$ cat config.mk
export PLATFORM = asap7
export DESIGN_NAME = ula_multicycle
export DESIGN_NICKNAME = d
export VERILOG_FILES = /design/src/rtl/ula_multicycle.sv
export SDC_FILE = /design/constraint.sdc
export NUM_CORES = 1
export LEC_CHECK = 0
export BUFFER_PORTS_ARGS = -buffer_cell BUFx2_ASAP7_75t_R
export CAP_MARGIN = 20
export CELL_PAD_IN_SITES_DETAIL_PLACEMENT = 1
export CELL_PAD_IN_SITES_GLOBAL_PLACEMENT = 1
export CORE_ASPECT_RATIO = 1.5
export CORE_UTILIZATION = 51
export CORNER = BC
export CTS_CLUSTER_SIZE = 14
export DETAILED_ROUTE_END_ITERATION = 8
export PLACE_DENSITY = 0.93
export SLEW_MARGIN = 15
export SYNTH_ARGS = -nofsm -noshare
export SYNTH_HDL_FRONTEND = slang
export SYNTH_SLANG_ARGS = --single-unit
export TNS_END_PERCENT = 1
$ cat constraint.sdc
# times in ps, capacitances in fF
create_clock -name clock -period 1185 [get_ports clock]
set_clock_uncertainty 5 [all_clocks]
set_input_delay 237 -clock clock [delete_from_list [all_inputs] [get_ports clock]]
set_output_delay 237 -clock clock [all_outputs]
set_load 1 [all_outputs]
$ cat src/rtl/ula_multicycle.sv
// ula_multicycle: sequential ALU with single-cycle logic/add/sub ops and
// 8-step shift-add multiply and restoring divide.
// Optional feature: define ULA_DIV_EN to compile in the DIV/MOD datapath;
// without it, ops 9 and 10 complete in one cycle as reserved ops.
module ula_multicycle #(
    parameter int WIDTH = 8
) (
    input  logic             clock,
    input  logic             reset,
    input  logic             start,
    input  logic [3:0]       op,
    input  logic [WIDTH-1:0] a,
    input  logic [WIDTH-1:0] b,
    output logic [WIDTH-1:0] result,
    output logic             flag_z,
    output logic             flag_n,
    output logic             flag_c,
    output logic             flag_v,
    output logic             busy,
    output logic             done
);

    typedef enum logic {IDLE, RUN} state_t;

    typedef enum logic [3:0] {
        OP_ADD = 4'd0, OP_SUB = 4'd1, OP_AND = 4'd2, OP_OR  = 4'd3,
        OP_XOR = 4'd4, OP_NOT = 4'd5, OP_SHL = 4'd6, OP_SHR = 4'd7,
        OP_MUL = 4'd8, OP_DIV = 4'd9, OP_MOD = 4'd10
    } op_t;

    localparam logic [3:0] LAST = 4'(WIDTH - 1);

    state_t             state_q, state_n;
    logic [3:0]         op_q, op_n;
    logic [WIDTH-1:0]   x_q, x_n;      // MUL: multiplier (shifts right); DIV: dividend -> quotient
    logic [WIDTH-1:0]   y_q, y_n;      // multiplicand / divisor
    logic [2*WIDTH-1:0] acc_q, acc_n;  // MUL partial product
    logic [3:0]         cnt_q, cnt_n;
    logic [WIDTH-1:0]   res_n;
    logic               z_n, n_n, c_n, v_n, busy_n, done_n;
    logic               is_multi;

    logic [WIDTH:0]     add_w, sub_w, mul_sum;
    logic [2*WIDTH-1:0] mul_acc;

`ifdef ULA_DIV_EN
    logic [WIDTH-1:0]   rem_q, rem_n, rem_step;
    logic [WIDTH:0]     trial, trial_sub;
    logic               q_bit;
`endif

    assign add_w   = {1'b0, a} + {1'b0, b};
    assign sub_w   = {1'b0, a} - {1'b0, b};
    // Right-shifting shift-add: high half accumulates, low half collects product bits.
    assign mul_sum = {1'b0, acc_q[2*WIDTH-1:WIDTH]} + {1'b0, (x_q[0] ? y_q : '0)};
    assign mul_acc = {mul_sum, acc_q[WIDTH-1:1]};

`ifdef ULA_DIV_EN
    // Restoring divide step: bring in next dividend bit, subtract divisor if it fits.
    assign trial     = {rem_q, x_q[WIDTH-1]};
    assign trial_sub = trial - {1'b0, y_q};
    assign q_bit     = (trial >= {1'b0, y_q});
    assign rem_step  = q_bit ? trial_sub[WIDTH-1:0] : trial[WIDTH-1:0];
    assign is_multi  = (op == OP_MUL) || (op == OP_DIV) || (op == OP_MOD);
`else
    assign is_multi  = (op == OP_MUL);
`endif

    // Registers: FSM state, iteration datapath and all outputs.
    always_ff @(posedge clock) begin
        if (!reset) begin
            state_q <= IDLE;
            op_q    <= '0;
            x_q     <= '0;
            y_q     <= '0;
            acc_q   <= '0;
            cnt_q   <= '0;
            result  <= '0;
            flag_z  <= 1'b0;
            flag_n  <= 1'b0;
            flag_c  <= 1'b0;
            flag_v  <= 1'b0;
            busy    <= 1'b0;
            done    <= 1'b0;
`ifdef ULA_DIV_EN
            rem_q   <= '0;
`endif
        end else begin
            state_q <= state_n;
            op_q    <= op_n;
            x_q     <= x_n;
            y_q     <= y_n;
            acc_q   <= acc_n;
            cnt_q   <= cnt_n;
            result  <= res_n;
            flag_z  <= z_n;
            flag_n  <= n_n;
            flag_c  <= c_n;
            flag_v  <= v_n;
            busy    <= busy_n;
            done    <= done_n;
`ifdef ULA_DIV_EN
            rem_q   <= rem_n;
`endif
        end
    end

    // Next-state, iteration step and result/flag computation.
    always_comb begin
        state_n = state_q;
        op_n    = op_q;
        x_n     = x_q;
        y_n     = y_q;
        acc_n   = acc_q;
        cnt_n   = cnt_q;
        res_n   = result;
        z_n     = flag_z;
        n_n     = flag_n;
        c_n     = flag_c;
        v_n     = flag_v;
        busy_n  = busy;
        done_n  = 1'b0;
`ifdef ULA_DIV_EN
        rem_n   = rem_q;
`endif
        case (state_q)
            IDLE: begin
                if (start) begin
                    if (is_multi) begin
                        state_n = RUN;
                        op_n    = op;
                        x_n     = a;
                        y_n     = b;
                        acc_n   = '0;
                        cnt_n   = '0;
                        busy_n  = 1'b1;
`ifdef ULA_DIV_EN
                        rem_n   = '0;
`endif
                    end else begin
                        done_n = 1'b1;
                        res_n  = '0;
                        c_n    = 1'b0;
                        v_n    = 1'b0;
                        case (op)
                            OP_ADD: begin
                                res_n = add_w[WIDTH-1:0];
                                c_n   = add_w[WIDTH];
                                v_n   = (a[WIDTH-1] == b[WIDTH-1]) && (add_w[WIDTH-1] != a[WIDTH-1]);
                            end
                            OP_SUB: begin
                                res_n = sub_w[WIDTH-1:0];
                                c_n   = sub_w[WIDTH];
                                v_n   = (a[WIDTH-1] != b[WIDTH-1]) && (sub_w[WIDTH-1] != a[WIDTH-1]);
                            end
                            OP_AND: res_n = a & b;
                            OP_OR:  res_n = a | b;
                            OP_XOR: res_n = a ^ b;
                            OP_NOT: res_n = ~a;
                            OP_SHL: begin
                                res_n = {a[WIDTH-2:0], 1'b0};
                                c_n   = a[WIDTH-1];
                            end
                            OP_SHR: begin
                                res_n = {1'b0, a[WIDTH-1:1]};
                                c_n   = a[0];
                            end
                            default: res_n = '0;
                        endcase
                    end
                end
            end
            RUN: begin
                cnt_n = cnt_q + 4'd1;
                if (op_q == OP_MUL) begin
                    acc_n = mul_acc;
                    x_n   = x_q >> 1;
                end
`ifdef ULA_DIV_EN
                else begin
                    rem_n = rem_step;
                    x_n   = {x_q[WIDTH-2:0], q_bit};
                end
`endif
                if (cnt_q == LAST) begin
                    state_n = IDLE;
                    busy_n  = 1'b0;
                    done_n  = 1'b1;
                    cnt_n   = '0;
                    c_n     = 1'b0;
                    v_n     = 1'b0;
                    res_n   = '0;
                    if (op_q == OP_MUL) begin
                        res_n = mul_acc[WIDTH-1:0];
                        c_n   = |mul_acc[2*WIDTH-1:WIDTH];
                    end
`ifdef ULA_DIV_EN
                    else begin
                        res_n = (op_q == OP_DIV) ? {x_q[WIDTH-2:0], q_bit} : rem_step;
                        v_n   = (y_q == '0);
                    end
`endif
                end
            end
            default: state_n = IDLE;
        endcase
        if (done_n) begin
            z_n = (res_n == '0);
            n_n = res_n[WIDTH-1];
        end
    end

endmodule

**Yosys cells after proc, flatten, opt, wreduce, memory -nomap -nowiden**

Index checks and enable logic that the tools add are counted.
W data, S select, Z words.

- Register bits after elaboration: 55
- Logic and storage cells: 92
- Input bits: 23
- Output and inout bits: 14

- Reductions and logical operators: 10
- Equal/unequal tests: 19
- $add $sub $neg: 4
- Bitwise operators: 5
- Multiplexer cells: 41

Operators by type and width:

| kind | count |
|---|---|
| $mux W8 | 8 |
| $pmux W8 S8 | 1 |
| $mux W16 | 3 |
| $pmux W16 S2 | 1 |
| $pmux W8 S2 | 2 |
| $eq A4 B3 Y1 const B | 5 |
| $add A8 B8 Y9 | 2 |
| $mux W1 | 15 |
| $mux W4 | 3 |
| $pmux W1 S2 | 6 |
| $reduce_and A3 Y1 | 4 |
| $sub A8 B8 Y9 | 1 |
| $and A8 B8 Y8 | 1 |
| $eq A4 B2 Y1 const B | 2 |
| $eq A4 B4 Y1 const B | 2 |
| $logic_not A8 Y1 | 1 |
| $not A8 Y8 | 1 |
| $or A8 B8 Y8 | 1 |
| $pmux W4 S2 | 1 |
| $reduce_or A8 Y1 | 1 |
| $xor A8 B8 Y8 | 1 |
| $ne A2 B2 Y1 const B | 3 |
| $add A4 B1 Y4 const B | 1 |
| $eq A4 B1 Y1 const B | 1 |
| 8 further kinds | 12 |

**Longest topological paths before layout**

Gate-level depths: netlist of the first run.

- Word-level depth: 7
- Gate-level depth with buffers: 17
- Mapped depth without buffers: 17

**Worst setup path before layout of the first run**

OpenSTA, ideal clock, no wires.

- Path type: input to register
- From: input port a[1]
- To: register flag_z
- Data arrival time: 550.2 ps
- Setup slack: 615.8 ps
- Stages: 17
- Buffers on the path: 1
- Required time: 1,166.0 ps
- Cell sequence: BUFx6f -> INVx1 -> FAx1 -> INVx1 -> MAJx2 -> MAJx2 -> MAJx2 -> MAJx2 -> FAx1 -> AND2x2 -> AO32x1 -> AO221x1 -> OA21x2 -> AO221x1 -> AO21x1 -> OR4x1 -> AOI21x1

- Word-level cells in the longest chain between the ends: 6

RTL lines:

| what | RTL line | RTL |
|---|---|---|
| from (decl) | 12 | `input logic [WIDTH-1:0] a,` |
| $sub A8 B8 Y9, or another cell as far along | 53 | `assign sub_w = {1'b0, a} - {1'b0, b};` |
| $pmux W8 S8 * | 145 | `case (op)` |
| $mux W8 * | 129 | `if (is_multi) begin` |
| $mux W8 * | 128 | `if (start) begin` |
| $pmux W8 S2 * | 126 | `case (state_q)` |
| $logic_not A8 Y1 * | 208 | `z_n = (res_n == '0);` |
| to (signal assigned) | 96 | `flag_z <= z_n;` |
| to (decl) | 15 | `output logic flag_z,` |

Every way passes the cells marked *; elsewhere a longest branch is shown, timed or not.
A chain may end at the register's enable or synchronous reset.

**Worst setup path after layout of the first run**

- From: input port a[0]
- To: register flag_z

The elaborated chain is that of the path after synthesis.

==> impl_results.md, run 1 <==
* Post-CTS Setup Bufs at 0
* Remaining DRCs at 0
* CP required at approximately 1200 ps
* Hold Path Class: flop to flop
* Core area at about 110 um2
* Crit. Startpoint: a[0]
* Clock power frac at about 29%
* R2r worst-path depth at 15
* Net count after synthesis at 523
* Clock latency at the later pin of the worst-skew pair at 44 ps
* Worst reg2reg endpoint: flag_c
* Final #Nets at approximately 530
* Final Critical Period at ~560 ps
* Sw power at about 0.000042 W
* Worst Max-Slew Pin Slew at 151.0 ps
* Number of warning messages in the yosys log at 1
* Outcome: finished, final reports clean
* Critical path class: primary input to flop
* Total GRT Usage at 10.61%
* Routing usage on M3 at between 20% and 30%
* DP HPWL at around 1100 um
* Combinational power share at around a quarter
* Routing usage on M2 at 20.40%
* GR Util M4 at 1.189%
* CP peak stage delay at about 36 ps
* CP most frequent cell: MAJx2
* Number of global-route vias before repair at ~4400
* Clock Path Buffers at 2
* Final worst-path cycle share at a little under half
* Maximum fanout along the worst path at 7
* Crit path cell chain: BUFx2 > INVx1 > AND2x2 > FAx1 > INVx1 > MAJx2 > MAJx2 > MAJx2 > MAJx2 > FAx1 > AND2x2 > AO32x1 > AO221x1 > OA21x2 > AO221x1 > AO21x1 > OR4x1 > AOI21x1
* Crit end category: flop
* Max Cap Violations at 0
* Post-CTS resize count at 0
* Drt initial violations at a little under 90
* Vias/cell at approximately 7.5
* RSZ-0062 raised after global routing: no
* Register area share after synthesis at around a quarter
* CTS sink cnt at 54
* Total number of vias at about 4500
* Max-slew violations at 0
* Fin cells at 600
* Starting Density at between 50 and 60%
* Largest net degree at the start of global routing at 40
* Share of cells above drive strength 1 at 40.48%
* Port buffer count at 36
* Filler cells at 846
* Synth cell types at 38
* Clk root buf: BUFx4
* Cell type with the largest total area after synthesis: DFFHQNx1
* Placed Area at 62.18 um2
* Flop pwr share at between 40 and 50%
* DP Cell Count at roughly 590
* Setup TNS at 0 ps
* P per Cell Area at ~2400 nW/um2
* Synthesized area per cell at between 0.1 and 0.15 um2
* Antenna Violating Nets Remaining at 0
* Die width at roughly 11 um
* Fin. Hold Viols at 0
* Clock transition at path regs at roughly 21 ps
* CTS tree: built
* DIE AREA at ~160 um2
* Ports at 37
* Fin util at 55.75%
* Drt wl/cell at between 2 and 2.5 um
* Peak supply drop at 0.8432 mV
* Cts bufs inserted at 5
* Post-Syn Instances at between 400 and 500
* Worst r2r src: x_q[0]
* Area delta synth->final at 6.328%
* H-tree depth at 2
* Top cell type's share of synthesized area at 26.49%
* Sw Ratio at a little over a quarter
* Crit path capture: flag_z
* Placer Congestion at approximately 0.55
* Final setup vio count at 0
* Critical Path Source Type: primary input
* Antenna Cells at 0
* First-pass GRT wire length at around 2200 um
* GR Overflow Total at 0
* Pleak at between 40 and 50 nW
* Critical path data arrival time at between 500 and 600 ps
* Site Rows at 48
* Drt pass-1 iters at 3
* Seq cells post-synth at 54
* Post-Route WL at 1374 um
* Mapped cell area at 59.44 um2
* Die extent in y at between 15 and 20 um
* Cell Int Power at between 0.0001 and 0.00015 W
* F_max at 1783 MHz
* Final instance area at 63.20 um2
* Slew HR at a little over half
* CP max stage cell: FAx1
* R2r setup slk at 772 ps
* GRT busiest layer: M3
* Hold-fix buffers at CTS at 0
* Top post-synthesis cells by area: DFFHQNx1, AO21x1, OA211x2, AND2x2, NOR2x1
[cell families after synthesis]
kind of cell               Yosys count  synth area share, %
AOI/OAI and AO/OA                  137                26.32
xor gates and xnor gates            26                7.039
adders and majority gates           24                6.156
buffers and inverters               83                8.339
DFF                                 54                26.49
and+or+nand+nor                    169                25.66
[cells in the mapped netlist]
master	instances
AND3x1	18
AO22x1	3
AND2x2	34
OA21x2	26
OR4x1	6
BUFx3	5
INVx2	1
XNOR2x1	1
DFFHQNx1	54
AO31x2	1
NOR2x1	33
MAJx2	17
BUFx4f	3
INVx1	49
BUFx2	22
OR5x1	2
OAI22x1	6
INVx3	1
OR2x2	19
AO222x2	7
OR3x1	21
AO221x1	11
FAx1	7
NAND2x1	27
AND4x1	4
NAND3x1	2
AOI21x1	2
AO21x1	38
OA211x2	26
OA33x2	1
NOR2x2	1
AO32x1	10
BUFx6f	2
OAI21x1	4
XOR2x2	9
XNOR2x2	16
OA22x2	2
AND5x1	2
[through the flow]
step           hold slack, ps   power, W  setup slack (ps)
2_1_floorplan           30.33  0.0001059             615.8
3_3_place_gp            31.32  0.0001108             590.9
3_5_place_dp            31.95  0.0001113             583.4
4_1_cts                 32.32  0.0001533             626.5
5_1_grt                 34.72  0.0001567             616.5
6_report                32.47  0.0001532             624.0
[critical path, delay by kind of cell]
kind                       cells  cell delay (ps)
AOI/OAI and AO/OA              6              106
adders and majority gates      6              139
buffers and inverters          3               45
and+or+nand+nor                3               60
[registers in the layout, indices dropped and copies added (netlist names), 4 cells and up]
name    flops
op_q        4
x_q         8
cnt_q       4
result      8
y_q         8
acc_q      15
[area by class of cell]
type | instances | area [um2] | area share [%]
Tap cell | 96 | 2.799 | 4.429
Timing Repair Buffer | 36 | 2.624 | 4.152
Sequential cell | 54 | 15.75 | 24.91
Multi-Input combinational cell | 356 | 38.74 | 61.29
Inverter | 51 | 2.274 | 3.599
Clock buffer | 7 | 1.021 | 1.615
[power groups by stage]
stage | Combinational, W | Clock, W | Sequential (W)
6_report | 0.0000374 | 0.0000445 | 0.0000714
4_1_cts | 0.0000372 | 0.0000447 | 0.0000714
5_1_grt | 0.0000386 | 0.0000465 | 0.0000715
3_5_place_dp | 0.0000371 | 0 | 0.0000742
3_3_place_gp | 0.0000367 | 0 | 0.0000742
2_1_floorplan | 0.0000321 | 0 | 0.0000738
[metal layers]
layer  part of all wire, %  wire length [um]  vias to the layer above
M1                       -                 -                     1733
M2                      32               440                     2505
M3                      59               806                      197
M4                     6.0                82                       35
M5                     3.2                44                        0
M6                       0                 0                        0
M7                       0                 0                        -
[how the worst min path moves through the flow]
stage	start	to	slack, ps	cells past startpoint
2_1_floorplan	op_q[0]	op_q[0]	30	1
3_3_place_gp	op_q[0]	op_q[0]	31	1
3_5_place_dp	op_q[1]	op_q[1]	32	1
4_1_cts	op_q[1]	op_q[1]	32	1
5_1_grt	op_q[1]	op_q[1]	35	1
6_report	op_q[1]	op_q[1]	32	1
[placed cells by master, fill, tap and decap left out, types with 3 or more instances in the layout]
cell type and n:
DFFHQNx1 54, INVx1 49, AO21x1 38, BUFx2 37, AND2x2 34, NOR2x1 33, NAND2x1 27, OA21x2 26
OA211x2 26, OR3x1 21, OR2x2 19, AND3x1 18, MAJx2 17, XNOR2x2 16, AO221x1 11, AO32x1 10
XOR2x2 9, AO222x2 7, FAx1 7, OR4x1 6, OAI22x1 6, BUFx4 5, AND4x1 4, OAI21x1 4
AO22x1 3
Note: power is estimated with default switching activity, not from simulation.
==> inputs of run 2 (changes only) <==
--- a/config.mk
+++ b/config.mk
@@ -10,11 +10,11 @@
 export CELL_PAD_IN_SITES_DETAIL_PLACEMENT = 1
 export CELL_PAD_IN_SITES_GLOBAL_PLACEMENT = 1
 export CORE_ASPECT_RATIO = 1.5
-export CORE_UTILIZATION = 51
+export CORE_UTILIZATION = 48
 export CORNER = BC
 export CTS_CLUSTER_SIZE = 14
 export DETAILED_ROUTE_END_ITERATION = 8
-export PLACE_DENSITY = 0.93
+export PLACE_DENSITY = 0.89
 export SLEW_MARGIN = 15
 export SYNTH_ARGS = -nofsm -noshare
 export SYNTH_HDL_FRONTEND = slang
==> constraint.sdc (replaced) <==
# times in ps, capacitances in fF
create_clock -name clock -period 560 [get_ports clock]
set_clock_uncertainty 5 [all_clocks]
set_input_delay 112 -clock clock [delete_from_list [all_inputs] [get_ports clock]]
set_output_delay 112 -clock clock [all_outputs]
set_load 1 [all_outputs]
==> run 2 against run 1 <==
Compared with the run above:
- via count increased by 1.9%
- non-clock buffer count unchanged
- sequential power increased by 110%
- combinational power increased by 110%
- cell count increased by 0.83%
- clock power increased by 80%
- highest routed layer unchanged
- global-route usage decreased by 0.75 points
- register-to-register slack got worse by 620 ps
- first-iteration DRC count increased by 21%
- worst setup slack got worse by 500 ps
- die area increased by 5.3%
==> impl_results.md, run 2 (synthesized netlist as in run 1, its figures left out) <==
* Outcome: finished, final reports clean
* Final worst-path cycle share at a little under 80%
* Hold path startpoint: op_q[0]
* Worst r2r src: x_q[0]
* Critical path data arrival time at ~460 ps
* Die extent in y at roughly 16 um
* Crit end category: flop
* Slew HR at between 50% and 60%
* Maximum fanout along the worst path at 7
* Area delta synth->final at 6.499%
* Post-CTS Setup Bufs at 0
* Hold endpoint: op_q[0]
* M3 wire length at approximately 800 um
* Largest net degree at the start of global routing at 40
* Final #Nets at ~530
* Ports at 37
* Total GRT Usage at about a tenth
* R2r setup slk at 152 ps
* Hold path cells at 1
* Cts bufs inserted at 5
* Core area at 121.7 um2
* Top routing layer in use: M5
* P per Cell Area at around 4900 nW/um2
* M4 wire len at roughly 75 um
* DP HPWL at between 1000 and 1500 um
* Commonest cells after routing, fill and taps aside: DFFHQNx1, INVx1, AO21x1
* Placer Congestion at approximately 0.55
* Port buffer count at 36
* F_max at ~2300 MHz
* Critical path class: primary input to flop
* Final setup vio count at 0
* DIE AREA at ~170 um2
* Worst reg2reg endpoint: flag_c
* Drt initial violations at 108
* Minimum hold slack at between 30 and 40 ps
* Fin util at about 52%
* Setup TNS at 0 ps
* WL M2 at around 450 um
* Antenna Cells at 0
* Clock Path Buffers at 2
* Final Critical Period at between 400 and 500 ps
* Remaining DRCs at 0
* Clock transition at path regs at 25 ps
* Post-CTS resize count at 0
* Peak supply drop at 1.930 mV
* H-tree depth at 2
* Pre-CTS setup slack at around 85 ps
* First-pass GRT wire length at between 2000 and 2500 um
* Number of global-route vias before repair at ~4500
* Critical Path Source Type: primary input
* Total number of vias at 4555
* RSZ-0062 raised after global routing: no
* Biggest register: acc_q
* Worst Setup Slack, final at 127.8 ps
* Share of cells above drive strength 1 at 40.59%
* CTS tree: built
* Commonest non-fill, non-tap cell in the layout: DFFHQNx1
* Pleak at around 42 nW
* Hold Path Class: flop to flop
* Die width at between 10 and 15 um
* Vias/cell at approximately 7.5
* CP required at 589 ps
* Max Cap Violations at 0
* Worst Max-Slew Pin Slew at roughly 160 ps
* Post-Route WL at 1388 um
* Drt wl/cell at approximately 2.3 um
* Hold-fix buffers at CTS at 0
* R2r worst-path depth at 15
* Drt pass-1 iters at 3
* Clk root buf: BUFx4
* Clock latency at the later pin of the worst-skew pair at 46 ps
* Fin. Hold Viols at 0
* Max-slew violations at 0
* Starting Density at between 40% and 50%
* Site Rows at 50
* GR Overflow Total at 0
* Antenna Violating Nets Remaining at 0
* CTS sink cnt at 54
* Max reg flops at 15
==> run 2: through the flow <==
step,cell area [um2],power [W],std cells
finish,63.31,0.0003104,605
global route,63.31,0.0003174,605
CTS,63.31,0.0003101,605
detailed placement,62.30,0.0002358,597
global placement,62.30,0.0002347,597
floorplan,59.44,0.0002240,493
==> run 2: final cells by class <==
cell class,count,area [um2]
Clock buffer,5,0.5103
Clock inverter,3,0.4957
Fill cell,884,58.44
Inverter,51,2.274
Multi-Input combinational cell,356,38.74
Sequential cell,54,15.75
Tap cell,100,2.916
Timing Repair Buffer,36,2.624
==> run 2: report_power, final <==
part / total (W) / switching (W) / internal [W]
clock network: 0.0000799 / 0.0000538 / 0.0000261
registers: 0.000151 / 0.00000262 / 0.000149
logic: 0.0000793 / 0.0000399 / 0.0000394
total: 0.000310 / 0.0000963 / 0.000214
==> run 2: worst max path at each step <==
stage,startpoint,endpoint,depth (start not counted)
after CTS,a[0],flag_z,18
after global placement,a[0],flag_z,18
after detailed placement,a[0],flag_z,18
after floorplan,a[1],flag_z,17
final,a[0],flag_z,18
after global routing,a[0],flag_z,18
==> run 2: worst max-delay path, stage by stage <==
cell and delay (ps):
BUFx2 18, INVx1 11, AND2x2 17, FAx1 15, INVx1 16, MAJx2 23, MAJx2 22, MAJx2 21
MAJx2 21, FAx1 35, AND2x2 18, AO32x1 20, AO221x1 20, OA21x2 17, AO221x1 21, AO21x1 18
OR4x1 25, AOI21x1 9
==> run 2: per-layer routing <==
| metal | track usage [%] | vias up |
|---|---|---|
| M6 | 0 | 0 |
| M3 | 24.47 | 215 |
| M7 | 0 | - |
| M1 | - | 1733 |
| M4 | 1.373 | 36 |
| M5 | 2.650 | 0 |
| M2 | 18.28 | 2571 |
==> inputs of run 3 (changes only) <==
--- a/config.mk
+++ b/config.mk
@@ -5,6 +5,7 @@
 export SDC_FILE = /design/constraint.sdc
 export NUM_CORES = 1
 export LEC_CHECK = 0
+export ABC_AREA = 1
 export BUFFER_PORTS_ARGS = -buffer_cell BUFx2_ASAP7_75t_R
 export CAP_MARGIN = 20
 export CELL_PAD_IN_SITES_DETAIL_PLACEMENT = 1
==> constraint.sdc (replaced) <==
# times in ps, capacitances in fF
create_clock -name clock -period 404 [get_ports clock]
set_clock_uncertainty 5 [all_clocks]
set_input_delay 80.8 -clock clock [delete_from_list [all_inputs] [get_ports clock]]
set_output_delay 80.8 -clock clock [all_outputs]
set_load 1 [all_outputs]
==> run 3 against run 2 <==
Compared with the run above:
- register-to-register slack got worse by 78 ps
- count of clock-buffer cells in the layout is 1 higher
- utilization up 0.93 points
- global-route usage is 0.67 points lower
- cell count is 11% higher
- clock power rose by 48%
- synthesized cell count up 10%
- sequential share of layout area fell by 1.7 points
- final area is 7.6% higher
- power increased by 42%
- critical path depth is 2 lower
- combinational power is 44% higher
==> impl_results.md, run 3 <==
* Outcome: finished, final reports clean
* Critical path data arrival time at ~360 ps
* Hold Path Class: flop to flop
* F_max at ~3000 MHz
* Drt initial violations at 34
* DP Cell Count at approximately 660
* Sw Ratio at between 30% and 40%
* Port buffer count at 36
* Cell with the most instances after synthesis: INVx1
* Total number of vias at roughly 4500
* Worst r2r src: x_q[0]
* WL M2 at approximately 450 um
* Post-Syn Instances at approximately 540
* Starting Density at between 40% and 50%
* Core area at between 100 and 150 um2
* CP required at 435 ps
* Fin. Hold Viols at 0
* Hold endpoint: y_q[3]
* Synth cell types at 39
* Share of cells above drive strength 1 at ~30%
* Worst Max-Slew Pin Slew at 103.4 ps
* Commonest non-fill, non-tap cell in the layout: INVx1
* Cts bufs inserted at 5
* RSZ-0062 raised after global routing: no
* Hold-fix buffers at CTS at 0
* Commonest cells after routing, fill and taps aside: INVx1, NOR2x1, NAND2x1
* Slew HR at 67.70%
* Worst Setup Slack, final at between 70 and 80 ps
* Die width at about 11 um
* Asr flop ratio synth at 0%
* Hold path startpoint: y_q[3]
* Setup TNS at 0 ps
* Worst reg2reg endpoint: flag_c
* Sw power at approximately 0.00014 W
* Clock transition at path regs at between 20 and 25 ps
* P per Cell Area at 6458 nW/um2
* Final #Nets at 597
* Pleak at 43.27 nW
* Placer Congestion at 0.5460
* Top cell type's share of synthesized area at between 20% and 30%
* Top post-synthesis cells by area: DFFHQNx1, NOR2x1, NAND2x1, INVx1, AOI21x1
* CTS tree: built
* Final Critical Period at about 330 ps
* Crit end category: flop
* Drt wl/cell at 2.078 um
* Flop pwr share at 47.3%
* Largest net degree at the start of global routing at 37
* Peak supply drop at ~1.9 mV
* Clock Path Buffers at 2
* Final setup vio count at 0
* Net count after synthesis at ~570
* Post-synth top flop: DFFHQNx1
* Biggest register: acc_q
* Max Cap Violations at 0
* Post-CTS resize count at 0
* Pre-CTS setup slack at 26.12 ps
* Vias/cell at about 6.7
* Post-synth top cells: INVx1, NOR2x1, NAND2x1
* Drt pass-1 iters at 4
* M4 wire len at 65 um
* Crit. Startpoint: x_q[0]
* Mapped cell area at between 60 and 70 um2
* GR Overflow Total at 0
* Critical path class: flop to flop
* Antenna Violating Nets Remaining at 0
* Fin cells at around 670
* Clk root buf: BUFx4
* Filler cells at 944
* Number of warning messages in the yosys log at 1
* Seq cells post-synth at 54
* Number of global-route vias before repair at around 4500
* M3 wire length at 848 um
* Post-Route WL at 1390 um
* H-tree depth at 2
* Combinational power share at 25.9%
* Max-slew violations at 0
* Maximum fanout along the worst path at 9
* Area delta synth->final at 6.938%
* R2r setup slk at roughly 74 ps
* Cell type with the largest total area after synthesis: DFFHQNx1
* Total GRT Usage at slightly above 9%
* Cell Int Power at about 0.00030 W
* Clock latency at the later pin of the worst-skew pair at 45 ps
* CTS sink cnt at 54
* Synthesized area per cell at between 0.1 and 0.15 um2
* DP HPWL at 1153 um
* Final worst-path cycle share at between 80% and 90%
* Die extent in y at 16.11 um
* Register area share after synthesis at 24.73%
* Max reg flops at 15
* First-pass GRT wire length at around 2200 um
* Site Rows at 51
* Hold path cells at 1
* R2r worst-path depth at 16
* Remaining DRCs at 0
* Critical Path Source Type: flop
* DIE AREA at roughly 180 um2
* Post-CTS Setup Bufs at 0
* Antenna Cells at 0
* Clock power frac at between 20% and 30%
* Ports at 37
[run 3: kinds of logic after synthesis]
| logic type | synth area share (%) |
|---|---|
| flip-flops | 24.73 |
| AO/OA/AOI/OAI | 26.47 |
| buffers and inverters | 10.58 |
| AND/OR/NAND/NOR | 32.15 |
| XOR/XNOR | 2.794 |
| adder cells (fa/ha/maj) | 3.275 |
[run 3: layout make-up]
class                   count  area [um2]  area share, %
flip-flops and latches     54       15.75          23.13
well taps                 102       2.974          4.368
inverters                  91       4.170          6.124
clock buffers               6      0.7436          1.092
repair buffers             42       3.149          4.625
multi-input cells         373       41.19          60.49
clock inverters             1      0.1166         0.1713
[run 3: critical path, stage by stage (launching register included)]
cell	delay, ps
DFFHQNx1	37
BUFx3	22
INVx1	22
AND3x1	27
FAx1	16
INVx1	17
MAJx2	19
MAJx2	20
FAx1	14
INVx1	15
AOI211x1	18
NOR2x1	11
XNOR2x2	28
AND3x1	13
OAI21x1	10
AOI211x1	13
OAI21x1	12
[run 3: per-layer routing]
| layer | track usage, % | part of all wire, % | vias up |
|---|---|---|---|
| M7 | 0 | 0 | - |
| M6 | 0 | 0 | 0 |
| M5 | 2.042 | 2.2 | 0 |
| M4 | 1.216 | 4.7 | 29 |
| M3 | 23.69 | 61 | 151 |
| M2 | 16.54 | 32 | 2496 |
| M1 | - | - | 1776 |
[run 3: worst max path at each step]
stage	endpoint	cells past startpoint
floorplan	flag_c	17
global placement	flag_c	18
detailed placement	flag_c	18
CTS	flag_c	16
global route	flag_c	16
finish	flag_c	16
[run 3: power groups by stage]
stage / registers (W) / clock network, W / logic, W
2_1_floorplan: 0.000216 / 0 / 0.0000992
3_3_place_gp: 0.000216 / 0 / 0.000112
3_5_place_dp: 0.000216 / 0 / 0.000114
4_1_cts: 0.000208 / 0.000117 / 0.000114
5_1_grt: 0.000208 / 0.000123 / 0.000119
6_report: 0.000208 / 0.000118 / 0.000114
[run 3: stage by stage]
step           utilization, %  power [W]  hold WS (ps)  area (um2)
4_1_cts                 52.93  0.0004395         33.51       68.09
5_1_grt                 52.93  0.0004501         34.60       68.09
3_5_place_dp            52.26  0.0003302         33.39       67.23
3_3_place_gp            52.26  0.0003282         32.54       67.23
2_1_floorplan               -  0.0003152         31.53       63.67
6_report                52.93  0.0004397         33.35       68.09
